This design was run with modified .lib files in place of the original ASAP7 PDK's. Gate delays, capacitances and power were changed (see the excerpt below), so these are not the results of the original ASAP7. The PDK's .lef, .gds and wire RC files are unchanged.

**config.mk**
```make
export PLATFORM = asap7
export DESIGN_NAME = router_0_output_port_flat
export DESIGN_NICKNAME = d
export VERILOG_FILES = /design/src/rtl/router_pkg.sv /design/src/rtl/router_0_output_port_if.sv /design/src/rtl/router_fifo_mem.sv /design/src/rtl/router_0_output_port.sv /design/src/flat_wrapper.sv
export SDC_FILE = /design/constraint.sdc
export NUM_CORES = 1
export LEC_CHECK = 0
export ABC_AREA = 1
export BUFFER_PORTS_ARGS = -buffer_cell BUFx2_ASAP7_75t_R
export CAP_MARGIN = 0
export CORE_MARGIN = 1.5
export CORE_UTILIZATION = 43
export CORNER = TC
export CTS_BUF_LIST = BUFx4_ASAP7_75t_R BUFx8_ASAP7_75t_R
export CTS_CLUSTER_DIAMETER = 20
export DETAILED_ROUTE_END_ITERATION = 6
export GPL_TIMING_DRIVEN = 0
export SYNTH_ARGS = -nofsm -noshare
export SYNTH_HDL_FRONTEND = slang
export SYNTH_SLANG_ARGS = --single-unit
export TC_NLDM_LIB_FILES = /design/modified/asap7sc7p5t_AO_RVT_TT_nldm_211120.lib /design/modified/asap7sc7p5t_INVBUF_RVT_TT_nldm_220122.lib /design/modified/asap7sc7p5t_OA_RVT_TT_nldm_211120.lib /design/modified/asap7sc7p5t_SIMPLE_RVT_TT_nldm_211120.lib /design/modified/asap7sc7p5t_SEQ_RVT_TT_nldm_220123.lib
```
**constraint.sdc**
```tcl
# times in ps, capacitances in fF
create_clock -name clk -period 490 [get_ports clk]
set_input_delay 49 -clock clk [delete_from_list [all_inputs] [get_ports clk]]
set_output_delay 49 -clock clk [all_outputs]
set_load 0.5 [all_outputs]
```
**src/rtl/router_pkg.sv**
```systemverilog
// rtl/router_pkg.sv - shared constants and types for router 0
package router_pkg;

    localparam int FLIT_WIDTH = 32;
    localparam int FIFO_DEPTH = 4;

    typedef enum logic [1:0] {
        DIR_L = 2'd0,
        DIR_E = 2'd1,
        DIR_S = 2'd2
    } dir_e;

endpackage

```
**src/rtl/router_0_output_port_if.sv**
```systemverilog
// rtl/router_0_output_port_if.sv - crossbar-side and link-side handshake bundle
import router_pkg::*;

interface router_0_output_port_if #(
    parameter int DATA_WIDTH = FLIT_WIDTH
);
    logic                  wr_en;
    logic [DATA_WIDTH-1:0] data_in;
    logic                  ready_out;
    logic                  valid_out;
    logic [DATA_WIDTH-1:0] data_out;
    logic                  ready_in;

    modport master (
        output wr_en, data_in, ready_in,
        input  ready_out, valid_out, data_out
    );

    modport slave (
        input  wr_en, data_in, ready_in,
        output ready_out, valid_out, data_out
    );
endinterface

```
**src/rtl/router_fifo_mem.sv**
```systemverilog
// rtl/router_fifo_mem.sv - register array, one sync write port, one async read port
import router_pkg::*;

module router_fifo_mem #(
    parameter int DATA_WIDTH = FLIT_WIDTH,
    parameter int DEPTH      = FIFO_DEPTH,
    parameter int PW         = $clog2(DEPTH)
) (
    input  logic                  clk,
    input  logic                  we,
    input  logic [PW-1:0]         waddr,
    input  logic [DATA_WIDTH-1:0] wdata,
    input  logic [PW-1:0]         raddr,
    output logic [DATA_WIDTH-1:0] rdata
);
    logic [DATA_WIDTH-1:0] mem [DEPTH];

    // Contents are deliberately not reset; occupancy alone decides validity.
    always_ff @(posedge clk) begin
        if (we) begin
            mem[waddr] <= wdata;
        end
    end

    assign rdata = mem[raddr];
endmodule

```
**src/rtl/router_0_output_port.sv**
```systemverilog
// rtl/router_0_output_port.sv - FWFT output buffer driving one inter-router link
import router_pkg::*;

module router_0_output_port #(
    parameter int DATA_WIDTH   = FLIT_WIDTH,
    parameter int DEPTH        = FIFO_DEPTH,
    parameter int AFULL_MARGIN = 0,
    localparam int CW          = $clog2(DEPTH + 1),
    localparam int PW          = $clog2(DEPTH)
) (
    input  logic                    clk,
    input  logic                    rst,
    router_0_output_port_if.slave   link,
    output logic [CW-1:0]           count,
    output logic                    overflow
);
    localparam logic [CW-1:0] FULL_CNT  = CW'(DEPTH);
    localparam logic [CW-1:0] RDY_LIMIT = CW'(DEPTH - 1 - AFULL_MARGIN);

    logic [PW-1:0] wr_ptr;
    logic [PW-1:0] rd_ptr;
    logic [CW-1:0] count_next;
    logic          wr_accept;
    logic          wr_drop;
    logic          rd_done;
    logic          ready_q;

    // A read in the same cycle never frees a slot for a write on a full FIFO.
    assign wr_accept = link.wr_en && (count != FULL_CNT);
    assign wr_drop   = link.wr_en && (count == FULL_CNT);
    assign rd_done   = link.valid_out && link.ready_in;

    always_comb begin
        count_next = count;
        if (wr_accept && !rd_done) begin
            count_next = count + CW'(1);
        end else if (!wr_accept && rd_done) begin
            count_next = count - CW'(1);
        end
    end

    always_ff @(posedge clk) begin
        if (!rst) begin
            wr_ptr   <= '0;
            rd_ptr   <= '0;
            count    <= '0;
            overflow <= 1'b0;
            ready_q  <= 1'b0;
        end else begin
            if (wr_accept) begin
                wr_ptr <= wr_ptr + PW'(1);
            end
            if (rd_done) begin
                rd_ptr <= rd_ptr + PW'(1);
            end
            if (wr_drop) begin
                overflow <= 1'b1;
            end
            count   <= count_next;
            ready_q <= (count_next <= RDY_LIMIT);
        end
    end

    router_fifo_mem #(
        .DATA_WIDTH (DATA_WIDTH),
        .DEPTH      (DEPTH),
        .PW         (PW)
    ) u_mem (
        .clk   (clk),
        .we    (wr_accept && rst),
        .waddr (wr_ptr),
        .wdata (link.data_in),
        .raddr (rd_ptr),
        .rdata (link.data_out)
    );

    assign link.valid_out = (count != '0);
    assign link.ready_out = ready_q;
endmodule

```
**src/flat_wrapper.sv**
```systemverilog
// flat-port wrapper written by rule: the top's interface ports become plain ports
module router_0_output_port_flat 
#(
    parameter int DATA_WIDTH   = FLIT_WIDTH,
    parameter int DEPTH        = FIFO_DEPTH,
    parameter int AFULL_MARGIN = 0,
    localparam int CW          = $clog2(DEPTH + 1),
    localparam int PW          = $clog2(DEPTH)
)
  (clk, rst, count, overflow, link_wr_en, link_data_in, link_ready_in, link_ready_out, link_valid_out, link_data_out);
  router_0_output_port_if #(.DATA_WIDTH(DATA_WIDTH)) link_i ();
  input  logic clk;
  input  logic rst;
  output logic [CW-1:0] count;
  output logic overflow;
  input wire logic [$bits(link_i.wr_en)-1:0] link_wr_en;
  input wire logic [$bits(link_i.data_in)-1:0] link_data_in;
  input wire logic [$bits(link_i.ready_in)-1:0] link_ready_in;
  output wire logic [$bits(link_i.ready_out)-1:0] link_ready_out;
  output wire logic [$bits(link_i.valid_out)-1:0] link_valid_out;
  output wire logic [$bits(link_i.data_out)-1:0] link_data_out;
  assign link_i.wr_en = link_wr_en;
  assign link_i.data_in = link_data_in;
  assign link_i.ready_in = link_ready_in;
  assign link_ready_out = link_i.ready_out;
  assign link_valid_out = link_i.valid_out;
  assign link_data_out = link_i.data_out;
  router_0_output_port #(.DATA_WIDTH(DATA_WIDTH), .DEPTH(DEPTH), .AFULL_MARGIN(AFULL_MARGIN)) u_core (.clk(clk), .rst(rst), .link(link_i), .count(count), .overflow(overflow));
endmodule
```
**asap7_excerpts/config.mk**
```make
# Some lines of asap7/config.mk
# A value set with ?= is a default, which the design's own settings replace.
export DONT_USE_CELLS          = *x1p*_ASAP7* *xp*_ASAP7*
export DONT_USE_CELLS          += SDF* ICG*
export IO_PLACER_H             ?= M4
export IO_PLACER_V             ?= M5
export MIN_ROUTING_LAYER       ?= M2
export MIN_CLK_ROUTING_LAYER   ?= M4
export MAX_ROUTING_LAYER       ?= M7
```
**asap7_excerpts/tech.lef**
```lef
# Some lines of asap7/lef/asap7_tech_1x_201209.lef
LAYER M1
  TYPE ROUTING ;
  DIRECTION VERTICAL ;
  PITCH 0.036 ;
  WIDTH 0.018 ;
END M1
LAYER M2
  TYPE ROUTING ;
  DIRECTION HORIZONTAL ;
  WIDTH 0.018 ;
  PITCH 0.045 0.036 ;
END M2
LAYER M3
  TYPE ROUTING ;
  DIRECTION VERTICAL ;
  PITCH 0.036 ;
  WIDTH 0.018 ;
END M3
LAYER M4
  TYPE ROUTING ;
  DIRECTION HORIZONTAL ;
  PITCH 0.048 ;
  WIDTH 0.024 ;
END M4
LAYER M5
  TYPE ROUTING ;
  DIRECTION VERTICAL ;
  PITCH 0.048 ;
  WIDTH 0.024 ;
END M5
LAYER M6
  TYPE ROUTING ;
  DIRECTION HORIZONTAL ;
  PITCH 0.064 ;
  WIDTH 0.032 ;
END M6
LAYER M7
  TYPE ROUTING ;
  DIRECTION VERTICAL ;
  PITCH 0.064 ;
  WIDTH 0.032 ;
  TYPE ROUTING ;
  DIRECTION VERTICAL ;
END M7
# Some lines of asap7/lef/asap7sc7p5t_28_R_1x_220121a.lef
SITE asap7sc7p5t
  CLASS CORE ;
  SIZE 0.054 BY 0.270 ;
END asap7sc7p5t
```
**asap7_excerpts/setRC.tcl**
```tcl
# Some lines of asap7/setRC.tcl
# kohm/um and fF/um, for estimates until the routed wires are extracted.
set_layer_rc -layer M2 -resistance 4.62311E-02 -capacitance 1.84542E-01
set_layer_rc -layer M3 -resistance 3.63251E-02 -capacitance 1.53955E-01
set_layer_rc -layer M4 -resistance 2.03083E-02 -capacitance 1.89434E-01
set_layer_rc -layer M5 -resistance 1.93005E-02 -capacitance 1.71593E-01
set_layer_rc -layer M6 -resistance 1.18619E-02 -capacitance 1.76146E-01
set_layer_rc -layer M7 -resistance 1.25311E-02 -capacitance 1.47030E-01
set_wire_rc -signal -resistance 3.23151E-02 -capacitance 1.73323E-01
set_wire_rc -clock -resistance 5.13971E-02 -capacitance 1.44549E-01
```
**asap7_excerpts/modified/cells.lib**
```liberty
/* modified .lib: these are not the original PDK's values */
/* Excerpt of the modified library that the flow read. Cells: for some kinds of gate, the type with
   the most total area after synthesis of run 1. Some cells of the worst setup path after layout of
   run 1 are included. Delay tables are given for some arcs of that path, cut to the rows and
   columns near its slews and loads. Of an arc's conditions, only those that set its delay on the
   path are kept. Further tables are examples, with their first few index points only. All files
   have the units and conditions of the first. Everything else is left out. */
/* /design/modified/asap7sc7p5t_AO_RVT_TT_nldm_211120.lib (modified) */
library (asap7sc7p5t_AO_RVT_TT_nldm_211120) {
  delay_model : table_lookup;
  capacitive_load_unit (1,ff);
  leakage_power_unit : "1pW";
  time_unit : "1ps";
  voltage_unit : "1V";
  nom_voltage : 0.7;
  lu_table_template (delay_template_7x7_x1) {
    variable_1 : input_net_transition;
    variable_2 : total_output_net_capacitance;
  }
  power_lut_template (power_template_7x7_x1) {
    variable_1 : input_transition_time;
    variable_2 : total_output_net_capacitance;
  }
  cell (AO21x1_ASAP7_75t_R) {
    area : 0.08748;
    leakage_power () {
      value : 197.773;
    }
    pin (Y) {
      direction : output;
      function : "(A1 * A2) + (B)";
      timing () {
        related_pin : "B";
        timing_sense : positive_unate;
        timing_type : combinational;
        when : "(!A1 * A2)";
        cell_fall (delay_template_7x7_x1) {
          index_1 ("10, 20, 40, 80, 160");
          index_2 ("0.72, 1.44, 2.88");
          values ( \
            "25.8083, 29.3786, 35.5369", \
            "28.8024, 32.3489, 38.5173", \
            "33.8618, 37.5279, 43.7966", \
            "41.1243, 44.9604, 51.4259", \
            "51.6096, 55.72, 62.4478" \
          );
        }
      }
      internal_power () {
        related_pin : "B";
        when : "(!A1 * !A2)";
        rise_power (power_template_7x7_x1) {
          index_1 ("5, 10, 20");
          index_2 ("0.72, 1.44, 2.88");
          values ( \
            "0.113201, 0.117741, 0.121458", \
            "0.108541, 0.112825, 0.116679", \
            "0.103976, 0.107587, 0.11245" \
          );
        }
      }
    }
    pin (A1) {
      direction : input;
      capacitance : 0.622748;
      rise_capacitance : 0.622748;
      fall_capacitance : 0.613176;
    }
    pin (A2) {
      direction : input;
      capacitance : 0.638422;
      rise_capacitance : 0.638422;
      fall_capacitance : 0.637963;
    }
    pin (B) {
      direction : input;
      capacitance : 0.639225;
      rise_capacitance : 0.632251;
      fall_capacitance : 0.639225;
    }
  }
}
/* /design/modified/asap7sc7p5t_INVBUF_RVT_TT_nldm_220122.lib (modified) */
library (asap7sc7p5t_INVBUF_RVT_TT_nldm_211120) {
  lu_table_template (delay_template_7x7_x1) {
    variable_1 : input_net_transition;
    variable_2 : total_output_net_capacitance;
  }
  cell (BUFx2_ASAP7_75t_R) {
    area : 0.0729;
    leakage_power () {
      value : 298.773;
    }
    pin (Y) {
      direction : output;
      function : "A";
      timing () {
        related_pin : "A";
        timing_sense : positive_unate;
        timing_type : combinational;
        cell_rise (delay_template_7x7_x1) {
          index_1 ("20, 40, 80");
          index_2 ("1.44, 2.88");
          values ( \
            "24.4285, 28.0665", \
            "30.392, 34.144", \
            "38.4731, 42.3368" \
          );
        }
        cell_fall (delay_template_7x7_x1) {
          index_1 ("20, 40, 80, 160");
          index_2 ("2.88, 5.76, 11.52");
          values ( \
            "29.501, 35.2171, 45.9758", \
            "36.7638, 42.5763, 53.2657", \
            "46.7992, 52.9109, 63.7157", \
            "60.7253, 67.2797, 78.3576" \
          );
        }
      }
    }
    pin (A) {
      direction : input;
      capacitance : 0.790733;
      rise_capacitance : 0.790733;
      fall_capacitance : 0.79066;
    }
  }
  cell (INVx1_ASAP7_75t_R) {
    area : 0.04374;
    leakage_power () {
      value : 73.1571;
    }
    pin (Y) {
      direction : output;
      function : "!A";
      timing () {
        related_pin : "A";
        timing_sense : negative_unate;
        timing_type : combinational;
        cell_fall (delay_template_7x7_x1) {
          index_1 ("20, 40, 80");
          index_2 ("5.76, 11.52, 23.04");
          values ( \
            "27.697, 46.399, 83.5346", \
            "35.049, 53.655, 90.7296", \
            "47.1425, 68.0362, 105.158" \
          );
        }
      }
    }
    pin (A) {
      direction : input;
      capacitance : 0.787309;
      rise_capacitance : 0.787309;
      fall_capacitance : 0.786952;
    }
  }
}
/* /design/modified/asap7sc7p5t_OA_RVT_TT_nldm_211120.lib (modified) */
library (asap7sc7p5t_OA_RVT_TT_nldm_211120) {
  lu_table_template (delay_template_7x7_x1) {
    variable_1 : input_net_transition;
    variable_2 : total_output_net_capacitance;
  }
  power_lut_template (power_template_7x7_x1) {
    variable_1 : input_transition_time;
    variable_2 : total_output_net_capacitance;
  }
  cell (OAI21x1_ASAP7_75t_R) {
    area : 0.11664;
    leakage_power () {
      value : 200.322;
    }
    pin (Y) {
      direction : output;
      function : "(!A1 * !A2) + (!B)";
      timing () {
        related_pin : "A1";
        timing_sense : negative_unate;
        timing_type : combinational;
        cell_rise (delay_template_7x7_x1) {
          index_1 ("5, 10, 20");
          index_2 ("0.72, 1.44");
          values ( \
            "7.64538, 9.75424", \
            "8.76796, 10.898", \
            "11.0964, 13.337" \
          );
        }
      }
      internal_power () {
        related_pin : "B";
        when : "(!A1 * A2)";
        rise_power (power_template_7x7_x1) {
          index_1 ("5, 10");
          index_2 ("0.72, 1.44");
          values ( \
            "0.380818, 0.384908", \
            "0.369725, 0.377133" \
          );
        }
      }
    }
    pin (A1) {
      direction : input;
      capacitance : 1.40162;
      rise_capacitance : 1.40162;
      fall_capacitance : 1.38228;
    }
    pin (A2) {
      direction : input;
      capacitance : 1.20015;
      rise_capacitance : 1.20015;
      fall_capacitance : 1.20005;
    }
    pin (B) {
      direction : input;
      capacitance : 1.57587;
      rise_capacitance : 1.57317;
      fall_capacitance : 1.57587;
    }
  }
}
/* /design/modified/asap7sc7p5t_SIMPLE_RVT_TT_nldm_211120.lib (modified) */
library (asap7sc7p5t_SIMPLE_RVT_TT_nldm_211120) {
  lu_table_template (delay_template_7x7_x1) {
    variable_1 : input_net_transition;
    variable_2 : total_output_net_capacitance;
  }
  cell (AND3x1_ASAP7_75t_R) {
    area : 0.08748;
    leakage_power () {
      value : 173.307;
    }
    pin (Y) {
      direction : output;
      function : "(A * B * C)";
      timing () {
        related_pin : "A";
        timing_sense : positive_unate;
        timing_type : combinational;
        cell_rise (delay_template_7x7_x1) {
          index_1 ("5, 10");
          index_2 ("0.72, 1.44");
          values ( \
            "22.1222, 25.9425", \
            "23.431, 27.299" \
          );
        }
      }
    }
    pin (A) {
      direction : input;
      capacitance : 0.84335;
      rise_capacitance : 0.842416;
      fall_capacitance : 0.84335;
    }
    pin (B) {
      direction : input;
      capacitance : 0.790811;
      rise_capacitance : 0.790811;
      fall_capacitance : 0.773774;
    }
    pin (C) {
      direction : input;
      capacitance : 0.789775;
      rise_capacitance : 0.789775;
      fall_capacitance : 0.771166;
    }
  }
  cell (NAND2x1_ASAP7_75t_R) {
    area : 0.08748;
    leakage_power () {
      value : 187.945;
    }
    pin (Y) {
      direction : output;
      function : "(!A) + (!B)";
      timing () {
        related_pin : "A";
        timing_sense : negative_unate;
        timing_type : combinational;
        cell_rise (delay_template_7x7_x1) {
          index_1 ("5, 10, 20");
          index_2 ("0.72, 1.44, 2.88");
          values ( \
            "14.5279, 18.6778, 26.7719", \
            "16.9295, 21.2156, 29.2827", \
            "22.051, 26.2563, 34.4233" \
          );
        }
      }
    }
    pin (A) {
      direction : input;
      capacitance : 1.01989;
      rise_capacitance : 1.01989;
      fall_capacitance : 0.98259;
    }
    pin (B) {
      direction : input;
      capacitance : 1.02004;
      rise_capacitance : 1.01851;
      fall_capacitance : 1.02004;
    }
  }
  cell (NOR2x1_ASAP7_75t_R) {
    area : 0.08748;
    leakage_power () {
      value : 105.861;
    }
    pin (Y) {
      direction : output;
      function : "(!A * !B)";
      timing () {
        related_pin : "A";
        timing_sense : negative_unate;
        timing_type : combinational;
        cell_rise (delay_template_7x7_x1) {
          index_1 ("5, 10");
          index_2 ("0.72, 1.44");
          values ( \
            "11.7751, 15.3347", \
            "13.6828, 17.2705" \
          );
        }
      }
    }
    pin (A) {
      direction : input;
      capacitance : 0.991346;
      rise_capacitance : 0.954106;
      fall_capacitance : 0.991346;
    }
    pin (B) {
      direction : input;
      capacitance : 1.00701;
      rise_capacitance : 1.00701;
      fall_capacitance : 1.00456;
    }
  }
  cell (OR3x2_ASAP7_75t_R) {
    area : 0.10206;
    leakage_power () {
      value : 410.757;
    }
    pin (Y) {
      direction : output;
      function : "(A) + (B) + (C)";
      timing () {
        related_pin : "A";
        timing_sense : positive_unate;
        timing_type : combinational;
        cell_rise (delay_template_7x7_x1) {
          index_1 ("5, 10");
          index_2 ("1.44, 2.88, 5.76");
          values ( \
            "19.0228, 23.0487, 30.4429", \
            "21.2107, 25.2284, 32.6249" \
          );
        }
      }
    }
    pin (A) {
      direction : input;
      capacitance : 0.869446;
      rise_capacitance : 0.869446;
      fall_capacitance : 0.868354;
    }
    pin (B) {
      direction : input;
      capacitance : 0.810135;
      rise_capacitance : 0.793419;
      fall_capacitance : 0.810135;
    }
    pin (C) {
      direction : input;
      capacitance : 0.853291;
      rise_capacitance : 0.836276;
      fall_capacitance : 0.853291;
    }
  }
  cell (XOR2x2_ASAP7_75t_R) {
    area : 0.16038;
    leakage_power () {
      value : 349.371;
    }
    pin (Y) {
      direction : output;
      function : "(A * !B) + (!A * B)";
      timing () {
        related_pin : "A";
        timing_sense : positive_unate;
        timing_type : combinational;
        when : "!B";
        cell_rise (delay_template_7x7_x1) {
          index_1 ("5, 10");
          index_2 ("1.44, 2.88, 5.76");
          values ( \
            "23.7412, 27.7677, 34.6683", \
            "24.9845, 29.0082, 35.9087" \
          );
        }
      }
    }
    pin (A) {
      direction : input;
      capacitance : 1.14184;
      rise_capacitance : 1.04054;
      fall_capacitance : 1.14184;
    }
    pin (B) {
      direction : input;
      capacitance : 1.20532;
      rise_capacitance : 1.20532;
      fall_capacitance : 1.19578;
    }
  }
}
/* /design/modified/asap7sc7p5t_SEQ_RVT_TT_nldm_220123.lib (modified) */
library (asap7sc7p5t_SEQ_RVT_TT_nldm_220123) {
  lu_table_template (delay_template_7x7) {
    variable_1 : input_net_transition;
    variable_2 : total_output_net_capacitance;
  }
  power_lut_template (passive_power_template_7x1) {
    variable_1 : input_transition_time;
  }
  cell (DFFHQNx1_ASAP7_75t_R) {
    area : 0.2916;
    leakage_power () {
      value : 480.15;
    }
    pin (QN) {
      direction : output;
      function : "IQN";
      timing () {
        related_pin : "CLK";
        timing_sense : non_unate;
        timing_type : rising_edge;
        cell_rise (delay_template_7x7) {
          index_1 ("20, 40");
          index_2 ("5.76, 11.52, 23.04");
          values ( \
            "56.1553, 73.1722, 106.042", \
            "60.0465, 77.0731, 109.931" \
          );
        }
      }
    }
    pin (CLK) {
      direction : input;
      capacitance : 0.541199;
      rise_capacitance : 0.540892;
      fall_capacitance : 0.541199;
      internal_power () {
        when : "(!D * !QN)";
        fall_power (passive_power_template_7x1) {
          index_1 ("5, 10");
          values ( \
            "0.77468, 0.770047" \
          );
        }
      }
    }
    pin (D) {
      direction : input;
      capacitance : 0.637057;
      rise_capacitance : 0.637057;
      fall_capacitance : 0.633505;
    }
    ff (IQN,IQNN) {
      clocked_on : "CLK";
      next_state : "!D";
    }
  }
}
```
The following results are with the modified .lib, not the original.
# ---- Use of the excerpt's cells after synthesis of run 1
# cell count total_area_um2
set synth_cell_usage {}
lappend synth_cell_usage {DFFHQNx1 139 40.532}
lappend synth_cell_usage {OAI21x1 261 30.443}
lappend synth_cell_usage {AO21x1 129 11.285}
lappend synth_cell_usage {INVx1 170 7.436}
lappend synth_cell_usage {NAND2x1 39 3.412}
lappend synth_cell_usage {BUFx2 39 2.843}
lappend synth_cell_usage {NOR2x1 6 0.525}
lappend synth_cell_usage {AND3x1 4 0.350}
lappend synth_cell_usage {XOR2x2 2 0.321}
lappend synth_cell_usage {OR3x2 3 0.306}
lappend synth_cell_usage {{types not in the excerpt (11)} 41 5.016}
lappend synth_cell_usage {{all cells} 833 102.468}

# ---- Worst setup path after layout of run 1, arc by arc
# Loads are pin plus wire capacitance. Wire resistance can move a delay away from a plain table lookup.
dict set report layout_path_start {
  path_type {register to output}
  launch_clock_arrival_ps 99.7
}
# cell pins edges wire_delay_in_ps in_slew_ps load_fF arc_delay_ps
set layout_path_arcs {}
lappend layout_path_arcs {DFFHQNx1 {CLK -> QN} {rise -> rise} 0.0 21.6 6.39 58.0}
lappend layout_path_arcs {INVx1 {A -> Y} {rise -> fall} 1.0 49.2 5.94 38.0}
lappend layout_path_arcs {BUFx2 {A -> Y} {fall -> fall} 0.6 50.3 9.66 51.9}
lappend layout_path_arcs {AO21x1 {B -> Y} {fall -> fall} 1.3 43.8 0.81 35.0}
lappend layout_path_arcs {AO21x1 {B -> Y} {fall -> fall} 0.0 13.1 1.16 28.9}
lappend layout_path_arcs {NAND2x1 {A -> Y} {fall -> rise} 0.1 16.0 1.44 24.2}
lappend layout_path_arcs {BUFx2 {A -> Y} {rise -> rise} 0.3 28.4 0.66 24.9}
dict set report layout_path_end {
  t_arrival_ps 363.9
  required_time_ps 441.0
  path_slack_ps 77.1
}

The following results are with the modified .lib, not the original.
==> key figures, run 1 <==
Clock network
  • Post-CTS Setup Inserts: 0
  • H-tree levels: 4
  • Cts hold-fix bufs: 37
  • Post_cts resized: 0
  • TritonCTS clock tree: built
  • Latest clock arrival within the worst-skew pair: 100 ps
  • Largest buffer count on any clock path: 2
  • Cts bufs inserted: 17
  • Clk sink count: 139
  • Clock Pin Slew Worst Setup and Hold Paths: 23 ps
  • CTS Root Cell: BUFx4

Final layout
  • Finished Core Util: 50.8%
  • Fin area: 118 um2
  • Filler instances: 1301
  • Layout Cells excl Fill: 1086
  • Ant. Diodes: 0
  • P&R area growth vs syn: 15.4%
  • Share of cells above drive strength 1: 22.9%
  • Nets: 997

Setup path
  • Worst R2R Path Depth: 6
  • Max incr delay on CP: 58 ps
  • Top Family by Delay on Critical Path: buffers and inverters
  • CP cell instances: INVx1 -> BUFx2 -> AO21x1 -> AO21x1 -> NAND2x1 -> BUFx2
  • Crit Path Class: reg -> out
  • Worst path bufs/invs: 3
  • Worst setup SP type: flop
  • Worst path slowest cell: DFFHQNx1
  • CP required: 441 ps
  • R2r endpoint: u_core.u_mem.mem[3][17]$_DFFE_PP_
  • Worst flop-to-flop path startpoint: u_core.count[1]$_SDFF_PN0_
  • CP Capture Type: output port
  • Flop2flop setup slack: 215 ps
  • Worst-path fanout max: 10
  • CP arrival: 364 ps

Run
  • MaxCap Viol Count: 0

STA
  • RSZ-0062 raised after global routing: no
  • Final Hold Viols: 0
  • Setup Skew: 6.40 ps
  • Max-slew violation count: 0
  • Total negative slack: 0 ps
  • Worst-margin pin slew: 106 ps
  • Highest Clock Rate: 2420 MHz
  • Final setup fails: 0
  • Final period util: 84.3%
  • Period minus WS final: 413 ps
  • Max_slew headroom: 67.0%

Power and ir drop
  • Total power: 1.50 mW
  • Sw Share: 31.8%
  • Sequential share of power: 46.4%
  • Net switching power of the design: 0.479 mW
  • Worst IR Drop VDD: 3.94 mV
  • Leak Pwr: 182 nW
  • Clk network pwr share: 23.4%
  • Combinational share of power: 30.2%
  • P_int: 1.02 mW
  • Pwr dens: 12700 mW/mm2

Drt
  • DR pass1 iterations: 2
  • Via count: 7093
  • DRC: 0
  • Post-DR vias/cell: 6.53
  • Number of nets with antenna violations after routing: 0
  • Initial DRC Count: 75
  • Detailed Route WL: 2.24 mm
  • Average routed wire per standard cell: 2.06 um

Die
  • Die X: 18.4 um
  • Row count: 56
  • Die area: 340 um2
  • Core box area: 233 um2
  • Die Y: 18.4 um
  • Starting Density: 44.0%
  • Boundary Pins: 74

Place
  • Placer Congestion: 0.535
  • Post-DP Area: 111 um2
  • DP Wirelength: 1.59 mm
  • PortBufs: 72
  • Placed Instances: 1017

Min path
  • Hold path start: link_data_in[29]
  • Hold Path End: u_core.u_mem.mem[1][29]$_DFFE_PP_
  • Hold Path Cell Cnt: 4
  • Worst hold path type: in -> reg

Synth
  • Syn_nets: 869
  • Top_reg_cell synth: DFFHQNx1
  • Synth area leader: DFFHQNx1
  • Post-synthesis compound-gate area fraction: 41.8%
  • Netlist cell types: 21
  • Yosys reg bits: 139
  • Mean Syn Cell Area: 0.123 um2
  • Sequential share of the synthesized area: 39.6%
  • Area share of fa/ha/maj cells after synthesis: 0%
  • Synth top area share: 39.6%
  • Post-Syn Area: 102 um2
  • Area contributors post-synth: DFFHQNx1 (40%), OAI21x1 (30%), AO21x1 (11%)
  • Largest family of logic cells by synthesized area: compound AO/OA/AOI/OAI gates
  • Simple-Gate Fraction of Synth Area: 5.61%
  • Yosys warns: 1
  • Xor/xnor cell area share of the yosys netlist: 0.313%
  • Async S/R FF share, synth: 0%
  • Synth Instances: 833

Global routing
  • Grt total ovfl: 0
  • Vias in the first global route: 6695
  • Gr usage total: 8.10%
  • Largest net degree at the start of global routing: 17
  • First-pass GRT wire length: 3.50 mm

Outcome
  • Status: completed
==> sequential cells by signal, indices dropped and copies added (netlist names), named ones only <==
signal	count
u_core.count	3
u_core.overflow	1
u_core.link.ready_out	1
u_core.rd_ptr	2
u_core.wr_ptr	2
u_core.u_mem.mem	128
==> placed cells by master, fill, tap and decap left out <==
| cell | n |
|---|---|
| CKINVDCx5p33 | 1 |
| OR3x2 | 3 |
| BUFx4 | 1 |
| INVx2 | 2 |
| AND3x1 | 4 |
| INVx5 | 3 |
| AND2x2 | 2 |
| OA31x2 | 1 |
| OR2x2 | 1 |
| NOR2x1 | 6 |
| INVx3 | 6 |
| XOR2x2 | 2 |
| NAND3x1 | 1 |
| BUFx4f | 8 |
| NAND2x1 | 39 |
| NAND2x2 | 5 |
| AO21x1 | 129 |
| BUFx2 | 148 |
| AOI21x1 | 2 |
| BUFx6f | 11 |
| BUFx8 | 17 |
| OAI21x1 | 261 |
| OA21x2 | 6 |
| INVx6 | 2 |
| INVx1 | 170 |
| INVx4 | 4 |
| DFFHQNx1 | 139 |
==> worst register-to-register path, stage delays in order, from the launching register on <==
cell      delay (ps)
DFFHQNx1          54
INVx2             16
OA31x2            29
NAND3x1           62
BUFx2             73
OAI21x1           20
OAI21x1            7
==> routing by layer <==
metal  vias up  GRT usage [%]  routed length, um  share of wire [%]
M7           -              0                  0                  0
M2        3820           19.2                960                 43
M5           0           2.08                 61                2.7
M3         275           16.1               1070                 48
M6           0              0                  0                  0
M4          56           2.07                147                6.6
M1        2942              -                  -                  -
==> through the flow <==
step | hold slack (ps) | setup slack [ps]
after global routing | 0.741 | 62.4
after CTS | 3.49 | 74.5
after detailed placement | 48.1 | 183
final | 6.30 | 77.1
after global placement | 47.7 | 181
after floorplan | 47.1 | 246
==> worst max path at each step <==
stage | endpoint | slack, ps | cells after the start
after detailed placement | link_data_out[31] | 183 | 6
after floorplan | u_core.u_mem.mem[0][0]$_DFFE_PP_ | 246 | 5
after CTS | link_data_out[24] | 74 | 6
after global placement | link_data_out[23] | 181 | 6
final | link_data_out[24] | 77 | 6
after global routing | link_data_out[23] | 62 | 6
==> power groups by stage <==
stage / Combinational (mW) / Sequential [mW] / Clock [mW]
6_report: 0.453 / 0.698 / 0.352
5_1_grt: 0.478 / 0.704 / 0.366
4_1_cts: 0.458 / 0.699 / 0.355
3_5_place_dp: 0.450 / 0.719 / 0
3_3_place_gp: 0.449 / 0.718 / 0
2_1_floorplan: 0.368 / 0.714 / 0
==> cell families after synthesis <==
family	Yosys count
DFF	139
and+or+nand+nor	61
AOI/OAI and AO/OA	399
buffers and inverters	232
xor gates and xnor gates	2
==> synthesized netlist by cell type (2+ instances only) <==
master	count
AO21x1	129
NAND2x2	5
AND2x2	2
AND3x1	4
OA21x2	6
OR3x2	3
BUFx4f	8
INVx3	2
XOR2x2	2
AOI21x1	2
OAI21x1	261
INVx2	2
INVx1	170
NOR2x1	6
NAND2x1	39
DFFHQNx1	139
BUFx6f	11
BUFx2	39
==> layout make-up <==
cell class / instances / area, um2 / share of cell area, %
clock inverter: 14 / 1.50 / 1.27
timing repair buffer: 109 / 7.95 / 6.72
tap: 112 / 3.27 / 2.76
multi-input combinational: 462 / 48.9 / 41.3
inverter: 174 / 7.70 / 6.51
buffer: 58 / 5.38 / 4.55
clock buffer: 18 / 3.08 / 2.60
sequential: 139 / 40.5 / 34.3
Note: power is estimated with default switching activity, not from simulation.
==> inputs of run 2 (changes only) <==
==> constraint.sdc (replaced) <==
# times in ps, capacitances in fF
create_clock -name clk -period 400 [get_ports clk]
set_input_delay 40 -clock clk [delete_from_list [all_inputs] [get_ports clk]]
set_output_delay 40 -clock clk [all_outputs]
set_load 0.5 [all_outputs]
The following results are with the modified .lib, not the original.
==> run 2 against run 1 <==
Final area increased by 2.2%; global-route usage rose by 0.096 points; clock skew rose by 0.43 ps; count of clock-buffer cells in the layout did not move.
==> key figures, run 2 (synthesis results as in run 1) <==
Setup path
  • Worst setup SP type: flop
  • CP arrival: 338 ps
  • CP Capture Type: output port
  • CP required: 360 ps
  • Worst-path fanout max: 10
  • Crit Path Class: reg -> out

Global routing
  • Largest net degree at the start of global routing: 17
  • First-pass GRT wire length: 3.54 mm
  • Gr usage total: 8.19%
  • Grt total ovfl: 0
  • Busiest grt layer: M2
  • Global-route track usage on M3: 16.5%
  • GRT M4 Usage: 2.11%
  • Vias in the first global route: 6868
  • Grt M2 use: 19.2%

Die
  • Boundary Pins: 74
  • Die X: 18.4 um
  • Row count: 56
  • Core box area: 233 um2
  • Die Y: 18.4 um
  • Starting Density: 44.0%
  • Die area: 340 um2

Drt
  • DR pass1 iterations: 3
  • Post-DR vias/cell: 6.53
  • Average routed wire per standard cell: 2.02 um
  • Via count: 7302
  • Number of nets with antenna violations after routing: 0
  • Detailed Route WL: 2.26 mm
  • DRC: 0
  • Initial DRC Count: 73

Final layout
  • Largest regs: u_core.u_mem.mem x128, u_core.count x3
  • Finished Core Util: 51.9%
  • Most common cell after layout, fill and taps aside: OAI21x1
  • Max reg flops: 128
  • Nets: 1029
  • Most frequent cells in the layout: OAI21x1 (261), BUFx2 (171), INVx1 (168)
  • Biggest register: u_core.u_mem.mem
  • Share of cells above drive strength 1: 25.6%
  • Layout Cells excl Fill: 1118
  • P&R area growth vs syn: 17.9%
  • Ant. Diodes: 0

STA
  • RSZ-0062 raised after global routing: no
  • Highest Clock Rate: 2650 MHz
  • Setup Skew: 6.83 ps
  • Final Hold Viols: 0
  • Period minus WS final: 378 ps
  • Max-slew violation count: 0
  • Final period util: 94.5%
  • Worst-margin pin slew: 105 ps
  • Final setup fails: 0
  • Max_slew headroom: 67.3%

Clock network
  • CTS Root Cell: BUFx4
  • Latest clock arrival within the worst-skew pair: 100 ps
  • H-tree levels: 4
  • Cts bufs inserted: 17
  • TritonCTS clock tree: built
  • Clock Pin Slew Worst Setup and Hold Paths: 22 ps
  • Clk sink count: 139
  • Largest buffer count on any clock path: 2
  • Post-CTS Setup Inserts: 0

Power and ir drop
  • P_int: 1.26 mW
  • Sequential share of power: 46.2%
  • Combinational share of power: 30.5%
  • Worst IR Drop VDD: 4.83 mV
  • Sw Share: 31.8%
  • Clk network pwr share: 23.3%
  • Net switching power of the design: 0.589 mW
  • Pwr dens: 15300 mW/mm2
  • Leak Pwr: 188 nW

Min path
  • Worst hold path type: in -> reg

Place
  • PortBufs: 72
  • Placed Instances: 1017
  • DP Wirelength: 1.59 mm
  • Placer Congestion: 0.535

Outcome
  • Status: completed

Run
  • MaxCap Viol Count: 0
## run 2: worst paths after layout
check,from,end,cells after the start,slack (ps)
setup / recovery,flop,link_data_out[5],6,22
hold / removal,link_data_in[19],u_core.u_mem.mem[0][19]$_DFFE_PP_,4,4
setup reg to reg,u_core.count[1]$_SDFF_PN0_,u_core.u_mem.mem[3][17]$_DFFE_PP_,6,126
hold reg to reg,u_core.rd_ptr[1]$_SDFFE_PN0P_,flop,1,47
## run 2: what timing repair did
action	CTS	global route
hold buffers	67	2
endpoints found under the hold margin	136	2
gates resized for setup	4	10
endpoints found under the setup margin	26	28
## run 2: metal layers
metal  up-vias  routed length (um)
M1        3006                   -
M2        3947                 969
M3         290                1090
M4          59                 142
M5           0                  61
M6           0                   0
M7           -                   0
## run 2: layout make-up
| cell class | instances | area, um2 |
|---|---|---|
| buffer | 58 | 5.57 |
| inverter | 174 | 7.73 |
| timing repair buffer | 141 | 10.3 |
| sequential | 139 | 40.5 |
| clock inverter | 14 | 1.50 |
| clock buffer | 18 | 3.08 |
| multi-input combinational | 462 | 48.9 |
| fill | 1329 | 112 |
| tap | 112 | 3.27 |
## run 2: power by group through the flow
stage	Clock, mW	Combinational (mW)	Sequential, mW
floorplan	0	0.451	0.875
global placement	0	0.550	0.879
detailed placement	0	0.552	0.881
CTS	0.434	0.568	0.856
global route	0.448	0.595	0.863
finish	0.431	0.565	0.856
## run 2: through the flow
step           hold slack [ps]  TNS (ps)  worst slack [ps]  total power [mW]  cell area (um2)
2_1_floorplan             47.1         0               156              1.33              102
3_3_place_gp              47.7         0               100              1.43              111
3_5_place_dp              48.1         0               102              1.43              111
4_1_cts                  0.455     -7.59             -3.08              1.86              121
5_1_grt                   1.25         0              7.18              1.91              121
6_report                  3.64         0              22.1              1.85              121
## run 2: worst max-delay path, stage by stage (launching register included)
cell      delay, ps
DFFHQNx2         55
INVx2            23
BUFx2            44
AO21x1           35
AO21x1           30
NAND2x1          23
BUFx2            24
==> inputs of run 3 (changes only) <==
--- a/config.mk
+++ b/config.mk
@@ -15,6 +15,7 @@
 export CTS_CLUSTER_DIAMETER = 20
 export DETAILED_ROUTE_END_ITERATION = 6
 export GPL_TIMING_DRIVEN = 0
+export REMOVE_ABC_BUFFERS = 1
 export SYNTH_ARGS = -nofsm -noshare
 export SYNTH_HDL_FRONTEND = slang
 export SYNTH_SLANG_ARGS = --single-unit
The following results are with the modified .lib, not the original.
==> run 3 against run 2 <==
Power rose by 1.5%; clock skew fell by 0.37 ps; highest routed layer unchanged; critical endpoint is now link_data_out[24]; largest power group unchanged; maximum frequency fell by 4.1%; sequential cell count did not move.
==> key figures, run 3 (synthesis results as in run 1) <==
Outcome
  • Status: completed

Run
  • MaxCap Viol Count: 0

Power and ir drop
  • Pwr dens: 15400 mW/mm2
  • Leak Pwr: 202 nW
  • Total power: 1.88 mW
  • Worst IR Drop VDD: 3.92 mV

STA
  • Final Hold Viols: 0
  • Final period util: 98.5%
  • Highest Clock Rate: 2540 MHz
  • Period minus WS final: 394 ps
  • Max-slew violation count: 0
  • Final setup fails: 0
  • Worst-margin pin slew: 296 ps
  • RSZ-0062 raised after global routing: yes
  • WHS: 2.78 ps
  • Setup Skew: 6.45 ps
  • Max_slew headroom: 7.47%

Setup path
  • Worst-path fanout max: 6
  • CP Capture Type: output port
  • Crit Path Class: reg -> out
  • CP arrival: 354 ps
  • CP required: 360 ps
  • Worst setup SP type: flop
  • Worst R2R Path Depth: 3

Final layout
  • FF/Latch Area: 40.6 um2
  • Most frequent cells in the layout: OAI21x1 (261), INVx1 (169), DFFHQNx1 (136)
  • Fin area: 122 um2
  • Area of the multi-input gates: 48.9 um2
  • Max reg flops: 128
  • Share of cells above drive strength 1: 24.3%
  • Biggest register: u_core.u_mem.mem
  • Most common cell after layout, fill and taps aside: OAI21x1
  • Finished Core Util: 52.6%
  • Ant. Diodes: 0
  • Largest regs: u_core.u_mem.mem x128, u_core.count x3
  • Filler instances: 1290
  • Nets: 1010
  • P&R area growth vs syn: 19.5%

Global routing
  • Largest net degree at the start of global routing: 34
  • First-pass GRT wire length: 3.41 mm
  • Gr usage total: 7.87%
  • Vias in the first global route: 6588
  • Grt total ovfl: 0

Die
  • Die Y: 18.4 um
  • Die area: 340 um2
  • Die X: 18.4 um
  • Starting Density: 44.0%
  • Core box area: 233 um2
  • Boundary Pins: 74
  • Row count: 56

Clock network
  • Clock Pin Slew Worst Setup and Hold Paths: 21 ps
  • Largest buffer count on any clock path: 2
  • TritonCTS clock tree: built
  • Clk sink count: 139
  • CTS Root Cell: BUFx4
  • Cts bufs inserted: 17
  • Latest clock arrival within the worst-skew pair: 100 ps
  • H-tree levels: 4

Place
  • Placer Congestion: 0.510
  • Post-DP Area: 111 um2
  • DP Wirelength: 1.35 mm
  • PortBufs: 73

Min path
  • Hold Path Cell Cnt: 3
  • Worst hold path type: in -> reg

Drt
  • Post-DR vias/cell: 6.75
  • Detailed Route WL: 2.20 mm
  • DR pass1 iterations: 4
  • DRC: 0
  • Average routed wire per standard cell: 2.00 um
  • Initial DRC Count: 97
  • Number of nets with antenna violations after routing: 0
  • Via count: 7416
[run 3: area by class of cell]
cell class / count / share of cell area, %
Clock buffer: 20 / 2.80
Clock inverter: 12 / 0.703
Inverter: 174 / 6.49
Multi-Input combinational cell: 462 / 39.9
Sequential cell: 139 / 33.2
Tap cell: 112 / 2.67
Timing Repair Buffer: 180 / 14.2
[run 3: metal layers]
layer | wire length [um] | GRT usage, % | part of all wire [%] | vias to the layer above
M1 | - | - | - | 2968
M2 | 939 | 19.5 | 43 | 4060
M3 | 1040 | 15.2 | 47 | 332
M4 | 178 | 1.81 | 8.1 | 56
M5 | 46 | 1.83 | 2.1 | 0
M6 | 0 | 0 | 0 | 0
M7 | 0 | 0 | 0 | -
[run 3: metrics by stage]
step                      TNS, ps  instances  setup WS, ps
after floorplan            -23615        775          -218
after global placement     -44448        960          -366
after detailed placement    -2867        987         -86.6
after CTS                       0       1093        0.0915
after global routing        -35.6       1099         -5.47
final                           0       1099          5.99
[run 3: worst paths after layout]
kind	from	to	slack (ps)
min	rst	u_core.count[1]$_SDFF_PN0_	3
max	flop	link_data_out[24]	6
max reg2reg	u_core.wr_ptr[0]$_SDFFE_PN0P_	u_core.u_mem.mem[2][15]$_DFFE_PP_	15
min reg2reg	u_core.u_mem.mem[3][19]$_DFFE_PP_	u_core.u_mem.mem[3][19]$_DFFE_PP_	48
[run 3: report_power, final]
part           internal, mW  leakage, nW  switching [mW]
clock network         0.235         11.5           0.187
registers             0.792         66.6          0.0677
logic                 0.283          124           0.315
total                  1.31          202           0.570
[run 3: timing repair]
item | CTS | global route
endpoints found under the hold margin | 136 | 11
hold buffers | 61 | 4
pin swaps | 1 | 7
gates cloned | 4 | 1
setup buffers | 9 | 1
endpoints found under the setup margin | 64 | 32
resized for setup | 20 | 10
[run 3: critical path: stages, from the launching register on]
cell	delay [ps]
DFFHQNx3	55
BUFx24	33
INVx13	9
BUFx16f	24
BUFx3	25
AO21x1	27
AO21x1	28
NAND2x1	22
BUFx2	25
